### config.mk
export PLATFORM = ihp-sg13g2
export DESIGN_NAME = cic_rate_ctrl
export DESIGN_NICKNAME = d
export VERILOG_FILES = /design/src/rtl/cic_rate_ctrl_pkg.sv /design/src/rtl/cic_rate_ctrl.sv
export SDC_FILE = /design/constraint.sdc
export NUM_CORES = 1
export LEC_CHECK = 0
export BUFFER_PORTS_ARGS = -buffer_cell sg13g2_buf_2
export CORE_UTILIZATION = 45
export CTS_CLUSTER_SIZE = 5
export DETAILED_ROUTE_END_ITERATION = 16
export PLACE_DENSITY = 0.74
export SYNTH_ARGS = -nofsm -noshare
export SYNTH_HDL_FRONTEND = slang
export SYNTH_SLANG_ARGS = --single-unit
### constraint.sdc
create_clock -name clk -period 2 [get_ports clk]
set_input_delay 0.4 -clock clk [delete_from_list [all_inputs] [get_ports clk]]
set_output_delay 0.4 -clock clk [all_outputs]
set_load 0.03 [all_outputs]
### src/rtl/cic_rate_ctrl_pkg.sv
// rtl/cic_rate_ctrl_pkg.sv - shared types and helpers for the CIC control blocks
package cic_ctrl_pkg;

  typedef enum logic [1:0] {
    RUN    = 2'd0,
    FLUSH  = 2'd1,
    LOAD   = 2'd2,
    SETTLE = 2'd3
  } cic_ctrl_state_t;

  function automatic int clog2(input int value);
    int r;
    r = 0;
    while ((1 << r) < value) r = r + 1;
    return r;
  endfunction

endpackage

### src/rtl/cic_rate_ctrl.sv
// rtl/cic_rate_ctrl.sv - run-time decimation-rate controller for a variable-rate CIC
module cic_rate_ctrl
  import cic_ctrl_pkg::*;
#(
  parameter int DATA_W         = 18,
  parameter int RATE_W         = 18,
  parameter int R_MIN          = 2,
  parameter int R_MAX          = 10,
  parameter int FLUSH_CYCLES   = 4,
  parameter int SETTLE_SAMPLES = 7
) (
  input  logic              clk,
  input  logic              reset,
  input  logic [RATE_W-1:0] s_axis_cfg_tdata,
  input  logic              s_axis_cfg_tvalid,
  output logic              s_axis_cfg_tready,
  output logic              cic_reset_n,
  output logic [RATE_W-1:0] m_axis_rate_tdata,
  output logic              m_axis_rate_tvalid,
  input  logic [DATA_W-1:0] s_axis_cic_tdata,
  input  logic              s_axis_cic_tvalid,
  output logic [DATA_W-1:0] m_axis_out_tdata,
  output logic              m_axis_out_tvalid,
  output logic [RATE_W-1:0] cur_rate,
  output logic              busy,
  output logic              err_rate
);

  localparam int FLUSH_W  = clog2(FLUSH_CYCLES + 1);
  localparam int SETTLE_W = clog2(SETTLE_SAMPLES + 1);

  cic_ctrl_state_t     state;
  cic_ctrl_state_t     state_nxt;
  logic [FLUSH_W-1:0]  flush_cnt;
  logic [SETTLE_W-1:0] settle_cnt;
  logic [RATE_W-1:0]   pending_rate;
  logic                cfg_fire;
  logic                rate_ok;
  logic                fwd;

  assign cfg_fire = s_axis_cfg_tvalid & s_axis_cfg_tready;
  assign rate_ok  = (s_axis_cfg_tdata >= RATE_W'(R_MIN)) && (s_axis_cfg_tdata <= RATE_W'(R_MAX));
  assign fwd      = s_axis_cic_tvalid && (state == RUN);

  // LOAD leaves only once its strobe has been presented, so the LOAD entered
  // from reset lasts an extra cycle while the registered outputs catch up.
  always_comb begin
    state_nxt = state;
    case (state)
      RUN:    if (cfg_fire && rate_ok) state_nxt = FLUSH;
      FLUSH:  if (flush_cnt == FLUSH_W'(FLUSH_CYCLES - 1)) state_nxt = LOAD;
      LOAD:   if (m_axis_rate_tvalid) state_nxt = SETTLE;
      SETTLE: if (s_axis_cic_tvalid && settle_cnt == SETTLE_W'(SETTLE_SAMPLES - 1)) state_nxt = RUN;
      default: state_nxt = LOAD;
    endcase
  end

  always_ff @(posedge clk or posedge reset) begin
    if (reset) begin
      state              <= LOAD;
      flush_cnt          <= '0;
      settle_cnt         <= '0;
      pending_rate       <= RATE_W'(R_MAX);
      cur_rate           <= RATE_W'(R_MAX);
      cic_reset_n        <= 1'b0;
      m_axis_rate_tvalid <= 1'b0;
      m_axis_rate_tdata  <= RATE_W'(R_MAX);
      m_axis_out_tvalid  <= 1'b0;
      m_axis_out_tdata   <= '0;
      busy               <= 1'b1;
      err_rate           <= 1'b0;
      s_axis_cfg_tready  <= 1'b0;
    end else begin
      state <= state_nxt;

      if (state != FLUSH)
        flush_cnt <= '0;
      else if (flush_cnt != FLUSH_W'(FLUSH_CYCLES))
        flush_cnt <= flush_cnt + FLUSH_W'(1);

      if (state != SETTLE)
        settle_cnt <= '0;
      else if (s_axis_cic_tvalid && settle_cnt != SETTLE_W'(SETTLE_SAMPLES))
        settle_cnt <= settle_cnt + SETTLE_W'(1);

      if (cfg_fire && rate_ok) pending_rate <= s_axis_cfg_tdata;
      err_rate <= cfg_fire && !rate_ok;

      // Control outputs follow the state being entered so they line up with it.
      s_axis_cfg_tready  <= (state_nxt == RUN);
      busy               <= (state_nxt != RUN);
      cic_reset_n        <= (state_nxt != FLUSH);
      m_axis_rate_tvalid <= (state_nxt == LOAD);
      if (state_nxt == LOAD) begin
        m_axis_rate_tdata <= pending_rate;
        cur_rate          <= pending_rate;
      end

      m_axis_out_tvalid <= fwd;
      if (fwd) m_axis_out_tdata <= s_axis_cic_tdata;
    end
  end

endmodule

# Yosys cells after proc, flatten, opt, wreduce, memory -nomap -nowiden

Index checks and enable logic that the tools add are counted.
W data, S select, Z words.

$add $sub $neg: 2
$lt $le $gt $ge: 2
Eq/ne operators: 11
Multiplexer cells: 9
Bitwise logic cells: 1
Reductions and logical operators: 12

Operator list:

| operator              | number |
|---|---|
| $ge A18 B2 Y1 const B | 1 |
| $le A18 B4 Y1 const B | 1 |
| $mux W3               | 4 |
| $mux W2               | 4 |
| $pmux W2 S4           | 1 |
| $add A3 B1 Y3 const B | 2 |
| $eq A2 B2 Y1 const B  | 3 |
| $logic_and A1 B1 Y1   | 6 |
| $ne A3 B3 Y1 const B  | 2 |
| $reduce_bool A2 Y1    | 3 |
| $logic_not A2 Y1      | 2 |
| $ne A2 B1 Y1 const B  | 2 |
| $eq A3 B2 Y1 const B  | 1 |
| $eq A3 B3 Y1 const B  | 1 |
| $eq A2 B1 Y1 const B  | 1 |
| $ne A2 B2 Y1 const B  | 1 |
| $and A1 B1 Y1         | 1 |
| $logic_not A1 Y1      | 1 |

Register bits: 68
Bits of input ports: 40

# Depth between registers and ports, before layout

Gate-level depths: netlist (run 1).

Depth after elaboration: 6
Gate-level depth with buffers: 6

# Least setup slack after synthesis (run 1)

OpenSTA, ideal clock, no wires.

Kind: input-to-reg
Start point: input s_axis_cfg_tdata[4]
End point: register pending_rate[3]
Setup time: 0.122 ns
Data arrival time: 1.156 ns
Data required time: 1.878 ns
Path slack: 0.722 ns
Stages on the path: 4
Path buffers: 0
Cell sequence: nor4_2 -> nand3_1 -> nor4_2 -> mux2_1

Cells in the longest elaborated chain, start to end: 3
Elaborated cells on any way between the ends: 4
Classes of those cells: order compare: 2; reduce/logical: 2

RTL lines:

| what                                                  | line                | RTL |
|---|---|---|
| from (decl)                                           | cic_rate_ctrl.sv:14 | `input logic [RATE_W-1:0] s_axis_cfg_tdata,` |
| $ge A18 B2 Y1 / $le A18 B4 Y1 (equally long branches) | cic_rate_ctrl.sv:42 | `assign rate_ok = (s_axis_cfg_tdata >= RATE_W'(R_MIN)) && (s_axis_cfg_tdata <= RATE_W'(R_MAX));` |
| $logic_and A1 B1 Y1 (*)                               | cic_rate_ctrl.sv:42 |  |
| $logic_and A1 B1 Y1 (*)                               | cic_rate_ctrl.sv:86 | `if (cfg_fire && rate_ok) pending_rate <= s_axis_cfg_tdata;` |
| to (signal assigned)                                  | cic_rate_ctrl.sv:63 | `pending_rate <= RATE_W'(R_MAX);` |
| to (signal assigned)                                  | cic_rate_ctrl.sv:86 |  |
| to (decl)                                             | cic_rate_ctrl.sv:36 | `logic [RATE_W-1:0] pending_rate;` |

Mark *: on every way between the ends. The rest lies on a longest branch, timed or not.
A chain may end at the register's enable or synchronous reset.

# Worst setup path after layout (run 1)

Start point: register flush_cnt[0]
End point: register cur_rate[11]

Cells in the longest elaborated chain, start to end: 4

RTL lines:

| what                   | line                | RTL |
|---|---|---|
| from (decl)            | cic_rate_ctrl.sv:34 | `logic [FLUSH_W-1:0] flush_cnt;` |
| from (signal assigned) | cic_rate_ctrl.sv:79 | `flush_cnt <= flush_cnt + FLUSH_W'(1);` |
| $eq A3 B2 Y1           | cic_rate_ctrl.sv:51 | `FLUSH: if (flush_cnt == FLUSH_W'(FLUSH_CYCLES - 1)) state_nxt = LOAD;` |
| $mux W2                | cic_rate_ctrl.sv:51 |  |
| $pmux W2 S4            | cic_rate_ctrl.sv:49 | `case (state)` |
| $eq A2 B2 Y1           | cic_rate_ctrl.sv:94 | `if (state_nxt == LOAD) begin` |
| to (signal assigned)   | cic_rate_ctrl.sv:64 | `cur_rate <= RATE_W'(R_MAX);` |
| to (signal assigned)   | cic_rate_ctrl.sv:96 | `cur_rate <= pending_rate;` |
| to (decl)              | cic_rate_ctrl.sv:24 | `output logic [RATE_W-1:0] cur_rate,` |

Every way passes these cells.

==> results.py, run 1 <==
metrics = {
    "finish": {
        "area_growth_pct": 25.28,
        "drive_gt1_frac": 0.3705,
        "layout.cells.non_filler": 332,
        "final_area_sq_um": 6249,
        "fin_nets": 362,
        "num_antenna_cells": 0,
        "finalCoreUtilization": 0.5851,
    },
    "drt": {
        "vias": 1722,
        "wl_metal4_um": 31,
        "drtIter0Drc": 91,
        "drcViolationCount": 0,
        "wl_metal3_um": 3848,
        "metal2_length_um": 4705,
        "first_pass_iters": 4,
        "wl_per_cell_um": 25.86,
        "wl_um": 8585,
        "viasPerCell": 5.187,
        "ant_nets": 0,
    },
    "power_and_ir_drop": {
        "ir_drop_uv": 7233,
        "power_leakage_uw": 0.3159,
        "pwr_density_cell_nw_per_um2": 630.5,
    },
    "synthesis": {
        "ys_types": 24,
        "postSynthNetCount": 249,
        "yosysWarnings": 1,
        "synth_most_common_cell": "dfrbpq_1",
        "synth_top_area_share": 0.6679,
        "synth_seq_cells": 68,
        "synth_top_area_cell": "dfrbpq_1",
        "netlist_instances": 209,
        "synthTopCellsByArea": "dfrbpq_1 (67%), mux2_1 (14%), buf_1 (2.6%)",
        "synth_seq_area_share": 0.6679,
        "ys_top_cells_by_count": "dfrbpq_1 (68), mux2_1 (38), buf_1 (18)",
        "synth_flop_cell": "dfrbpq_1",
        "syn_area_sq_um": 4988,
        "syn_area_per_cell_sq_um": 23.87,
    },
    "global_routing": {
        "grt.metal3_usage": 0.09586,
        "grt_max_degree": 17,
        "use_metal2": 0.1588,
        "track_usage": 0.06181,
        "grt_use_metal4": 0,
        "overflow": 0,
        "grt_pass1_vias": 1911,
        "grt_pass1_wl_um": 13130,
        "antenna_found_initial": 0,
        "top_usage_layer": "Metal2",
    },
    "sta": {
        "period_minus_slack_ns": 1.292,
        "fin_skew_ns": 0.003542,
        "tns_ns": 0,
        "rsz0062_at_grt": "false",
        "hold_viol": 0,
        "drv_fanout": 1,
        "timing.fmax_mhz": 773.9,
        "relSlewSlack": 0.8691,
        "slew_viol_final": 0,
        "fin_hold_ws_ns": 0.2644,
        "fin_crit_sh": 0.6461,
        "setup_viol": 0,
        "tightest_slew_ns": 0.3282,
    },
    "clocking": {
        "clkLatencyLatePin_ns": 0.33,
        "cts_buffers": 17,
        "path_clk_slew_ns": 0.03,
        "cts_max_path_buffers": 2,
        "root_buffer": "buf_4",
        "cts_tree": "done",
        "holdBufCountCts": 0,
        "cts.repair.resized": 0,
        "cts_sinks": 68,
        "cts_setup_buffers": 0,
        "htreeDepth": 4,
    },
    "die": {
        "core_area_sq_um": 10680,
        "top_level_ports": 100,
        "start_util": 0.4670,
        "num_rows": 27,
        "die_w_um": 140.3,
        "die_y_um": 140.3,
        "die_area_sq_um": 19680,
        "num_tap_cells": 0,
    },
    "status": {
        "violations": "max-fanout violations",
        "status": "finished, violations left",
    },
    "setup_path": {
        "worst-endpoint-arrival_ns": 1.50,
        "required_ns": 2.21,
        "cp_max_fo": 8,
        "worstSetupEndpointType": "register",
        "worst_setup_path_start_kind": "register",
        "path_class": "register to register",
    },
    "place": {
        "io_buffers": 99,
        "gp_congestion": 0.5615,
        "place_area_sq_um": 5792,
        "hpwl_um": 6796,
        "dp_cells": 303,
    },
    "worst_hold_path": {
        "hold_class": "input pin to register",
    },
    "job": {
        "max_cap_violations": 0,
    },
}
[cell families after synthesis]
group	synth area share
DFF	0.6679
and+or+nand+nor	0.1073
muxes	0.1382
buffers and inverters	0.05893
AOI/OAI and AO/OA	0.02474
xor gates and xnor gates	0.002910
[sequential cells by signal (all words and copies together) (netlist names)]
signal	cells
m_axis_rate_tvalid	1
pending_rate	18
flush_cnt	3
busy	1
cur_rate	18
cic_reset_n	1
state	2
m_axis_out_tvalid	1
settle_cnt	3
err_rate	1
s_axis_cfg_tready	1
m_axis_out_tdata	18
[per-stage QoR]
stage                     power [uW]  worst slack (ns)
after CTS                       3983            0.6793
after detailed placement        2984            0.4912
final                           3940            0.7078
after global placement          2967            0.5385
after global routing            4101            0.5723
after floorplan                 2745            0.2045
[final timing paths]
check / from / end / slack [ns] / cells past startpoint
worst min register to register: pending_rate[9] / pending_rate[9] / 0.27 / 1
worst min-delay path: s_axis_cic_tdata[9] / m_axis_out_tdata[9] / 0.26 / 2
min in group asynchronous: reset / m_axis_out_tdata[17] / 0.38 / 2
worst max-delay path: flush_cnt[0] / cur_rate[11] / 0.71 / 4
max in group asynchronous: reset / m_axis_out_tdata[0] / 1.10 / 4
worst max register to register: flush_cnt[0] / cur_rate[11] / 0.71 / 4
[cell usage in the layout, fill, tap and decap left out, types with 2 or more instances in the layout]
cell,Yosys,routed
o21ai_1,6,6
buf_8,3,16
nand2b_1,3,3
nor4_2,4,4
nor2b_1,3,3
nand2_1,12,12
nand3_1,2,2
mux2_1,38,38
inv_1,11,23
a21oi_1,6,6
buf_2,2,100
buf_1,18,18
nor2_1,5,5
nor3_1,5,5
or3_1,2,2
and2_1,14,14
dfrbpq_1,68,68
[layer usage]
metal | part of all wire | vias to the layer above
Metal2 | 0.55 | 741
Metal5 | 0 | -
Metal3 | 0.45 | 6
Metal1 | - | 975
Metal4 | 0.0036 | 0
[critical path, stage by stage (launching register included)]
cell and delay (ns):
dfrbpq_1 0.21, nand3b_1 0.18, o21ai_1 0.31, buf_1 0.27, mux2_1 0.20
[final cells by class]
| class | instances | area [sq um] |
|---|---|---|
| clock buffers | 17 | 391.9 |
| clock inverters | 12 | 65.32 |
| flip-flops and latches | 68 | 3331 |
| multi-input cells | 106 | 1363 |
| repair buffers | 118 | 1038 |
| fillers | 555 | 4431 |
| inverters | 11 | 59.88 |
[power by group]
| group | switching (uW) | internal (uW) | total, uW |
|---|---|---|---|
| Sequential | 95.5 | 2200 | 2290 |
| Clock | 367 | 619 | 987 |
| Combinational | 369 | 293 | 662 |
| Total | 832 | 3110 | 3940 |
No activity file was read; power rests on OpenSTA's default activity.
==> run 2: changes to the inputs <==
- PLACE_DENSITY: 0.74 -> 0.77
- clock period: 2 -> 1.1 ns (I/O delays scaled with it)
==> results.py, run 2 (synthesis gave the netlist of run 1 again) <==
metrics = {
    "drt": {
        "vias": 1781,
        "first_pass_iters": 4,
        "viasPerCell": 5.192,
        "wl_um": 8906,
        "wl_per_cell_um": 25.97,
        "drcViolationCount": 0,
        "drtIter0Drc": 66,
        "ant_nets": 0,
    },
    "worst_hold_path": {
        "min_from": "s_axis_cic_tdata[4]",
        "hold_class": "input pin to register",
        "holdPathStages": 2,
        "hold_end": "m_axis_out_tdata[4]",
    },
    "power_and_ir_drop": {
        "total_power_uw": 7258,
        "ir_drop_uv": 9787,
        "pwr_density_cell_nw_per_um2": 1122,
        "power_leakage_uw": 0.3088,
    },
    "status": {
        "violations": "max-fanout violations",
        "status": "finished, violations left",
    },
    "clocking": {
        "cts.repair.resized": 0,
        "htreeDepth": 4,
        "root_buffer": "buf_4",
        "cts_setup_buffers": 0,
        "holdBufCountCts": 0,
        "cts_max_path_buffers": 2,
        "cts_sinks": 68,
        "clkLatencyLatePin_ns": 0.32,
        "cts_buffers": 17,
        "path_clk_slew_ns": 0.03,
        "cts_tree": "done",
    },
    "place": {
        "gp_congestion": 0.5768,
        "io_buffers": 99,
        "hpwl_um": 7106,
        "dp_slack_ns": -0.09941,
        "dp_cells": 314,
    },
    "sta": {
        "hold_viol": 0,
        "setup_viol": 0,
        "drv_fanout": 1,
        "fin_skew_ns": 0.001823,
        "fin_crit_sh": 0.9215,
        "worst_slack_ns": 0.08635,
        "timing.fmax_mhz": 986.5,
        "slew_viol_final": 0,
        "relSlewSlack": 0.9112,
        "rsz0062_at_grt": "false",
        "fin_hold_ws_ns": 0.08724,
        "tightest_slew_ns": 0.2226,
        "period_minus_slack_ns": 1.014,
    },
    "finish": {
        "drive_gt1_frac": 0.3965,
        "layout.cells.non_filler": 343,
        "finalCoreUtilization": 0.6058,
        "layout_commonest_cell": "buf_2",
        "top_regs": "cur_rate x18, m_axis_out_tdata x18, pending_rate x18",
        "fin_nets": 373,
        "num_antenna_cells": 0,
        "area_growth_pct": 29.72,
        "final_cell_mix": "buf_2 (102), dfrbpq_1 (68), mux2_1 (38), buf_8 (23), inv_1 (22)",
        "register_area_sq_um": 3331,
        "n_fill_cell": 547,
        "multiInputGateArea_sq_um": 1363,
    },
    "setup_path": {
        "r2r_setup_slack_ns": 0.09,
        "timing.rr.start": "flush_cnt[1]",
        "path_class": "register to register",
        "worstSetupEndpointType": "register",
        "worst-endpoint-arrival_ns": 1.22,
        "crit_chain": "nand3b_1, o21ai_1, buf_8, buf_4, mux2_1",
        "cp_max_fo": 8,
        "cp_slowest_stage_delay_ns": 0.22,
        "crit_path_top_delay_cell": "dfrbpq_1",
        "required_ns": 1.31,
        "reg2reg_depth": 5,
        "worst_setup_path_start_kind": "register",
        "timing.rr.end": "cur_rate[2]",
    },
    "global_routing": {
        "antenna_found_initial": 0,
        "overflow": 0,
        "grt_pass1_wl_um": 13470,
        "grt_max_degree": 17,
        "grt_pass1_vias": 1946,
        "track_usage": 0.06263,
    },
    "die": {
        "core_area_sq_um": 10680,
        "die_y_um": 140.3,
        "die_w_um": 140.3,
        "start_util": 0.4670,
        "num_rows": 27,
        "die_area_sq_um": 19680,
        "top_level_ports": 100,
        "num_tap_cells": 0,
    },
    "job": {
        "max_cap_violations": 0,
    },
}
==> run 2: worst max-delay path by stage <==
| stage | startpoint | to | slack (ns) |
|---|---|---|---|
| floorplan | s_axis_cfg_tdata[4] | pending_rate[3] | 0.002 |
| global placement | s_axis_cfg_tdata[4] | pending_rate[8] | -0.05 |
| detailed placement | s_axis_cfg_tdata[4] | pending_rate[1] | -0.1 |
| CTS | flush_cnt[1] | cur_rate[2] | 0.03 |
| global route | flush_cnt[0] | cur_rate[2] | 0.0004 |
| finish | flush_cnt[1] | cur_rate[2] | 0.09 |
==> run 2: routing by layer <==
layer | global-route usage | up-vias | wire, um
Metal1 | - | 999 | -
Metal5 | 0 | - | 0
Metal2 | 0.1676 | 768 | 5201
Metal4 | 0 | 0 | 38
Metal3 | 0.09207 | 14 | 3666
==> run 2: where the power goes <==
group | switching [uW] | internal [uW]
sequential | 172 | 3990
clock | 686 | 1130
combinational | 686 | 596
==> run 2: layout make-up <==
| cell class | instances | area share |
|---|---|---|
| repair buffers | 129 | 0.1943 |
| flip-flops and latches | 68 | 0.5149 |
| clock buffers | 17 | 0.06057 |
| multi-input cells | 106 | 0.2106 |
| clock inverters | 12 | 0.01010 |
| inverters | 11 | 0.009534 |
==> run 2: metrics by stage <==
step	TNS (ns)	area (sq um)
after floorplan	0	4990
after global placement	-0.5844	6007
after detailed placement	-1.312	6007
after CTS	0	6465
after global routing	0	6470
final	0	6470
==> run 2: critical path: cells and delay by family (launching register included) <==
family	cells	cell delay [ns]
multiplexers	1	0.16
AND/OR/NAND/NOR	1	0.12
flip-flops	1	0.22
buffers and inverters	2	0.25
AO/OA/AOI/OAI	1	0.15
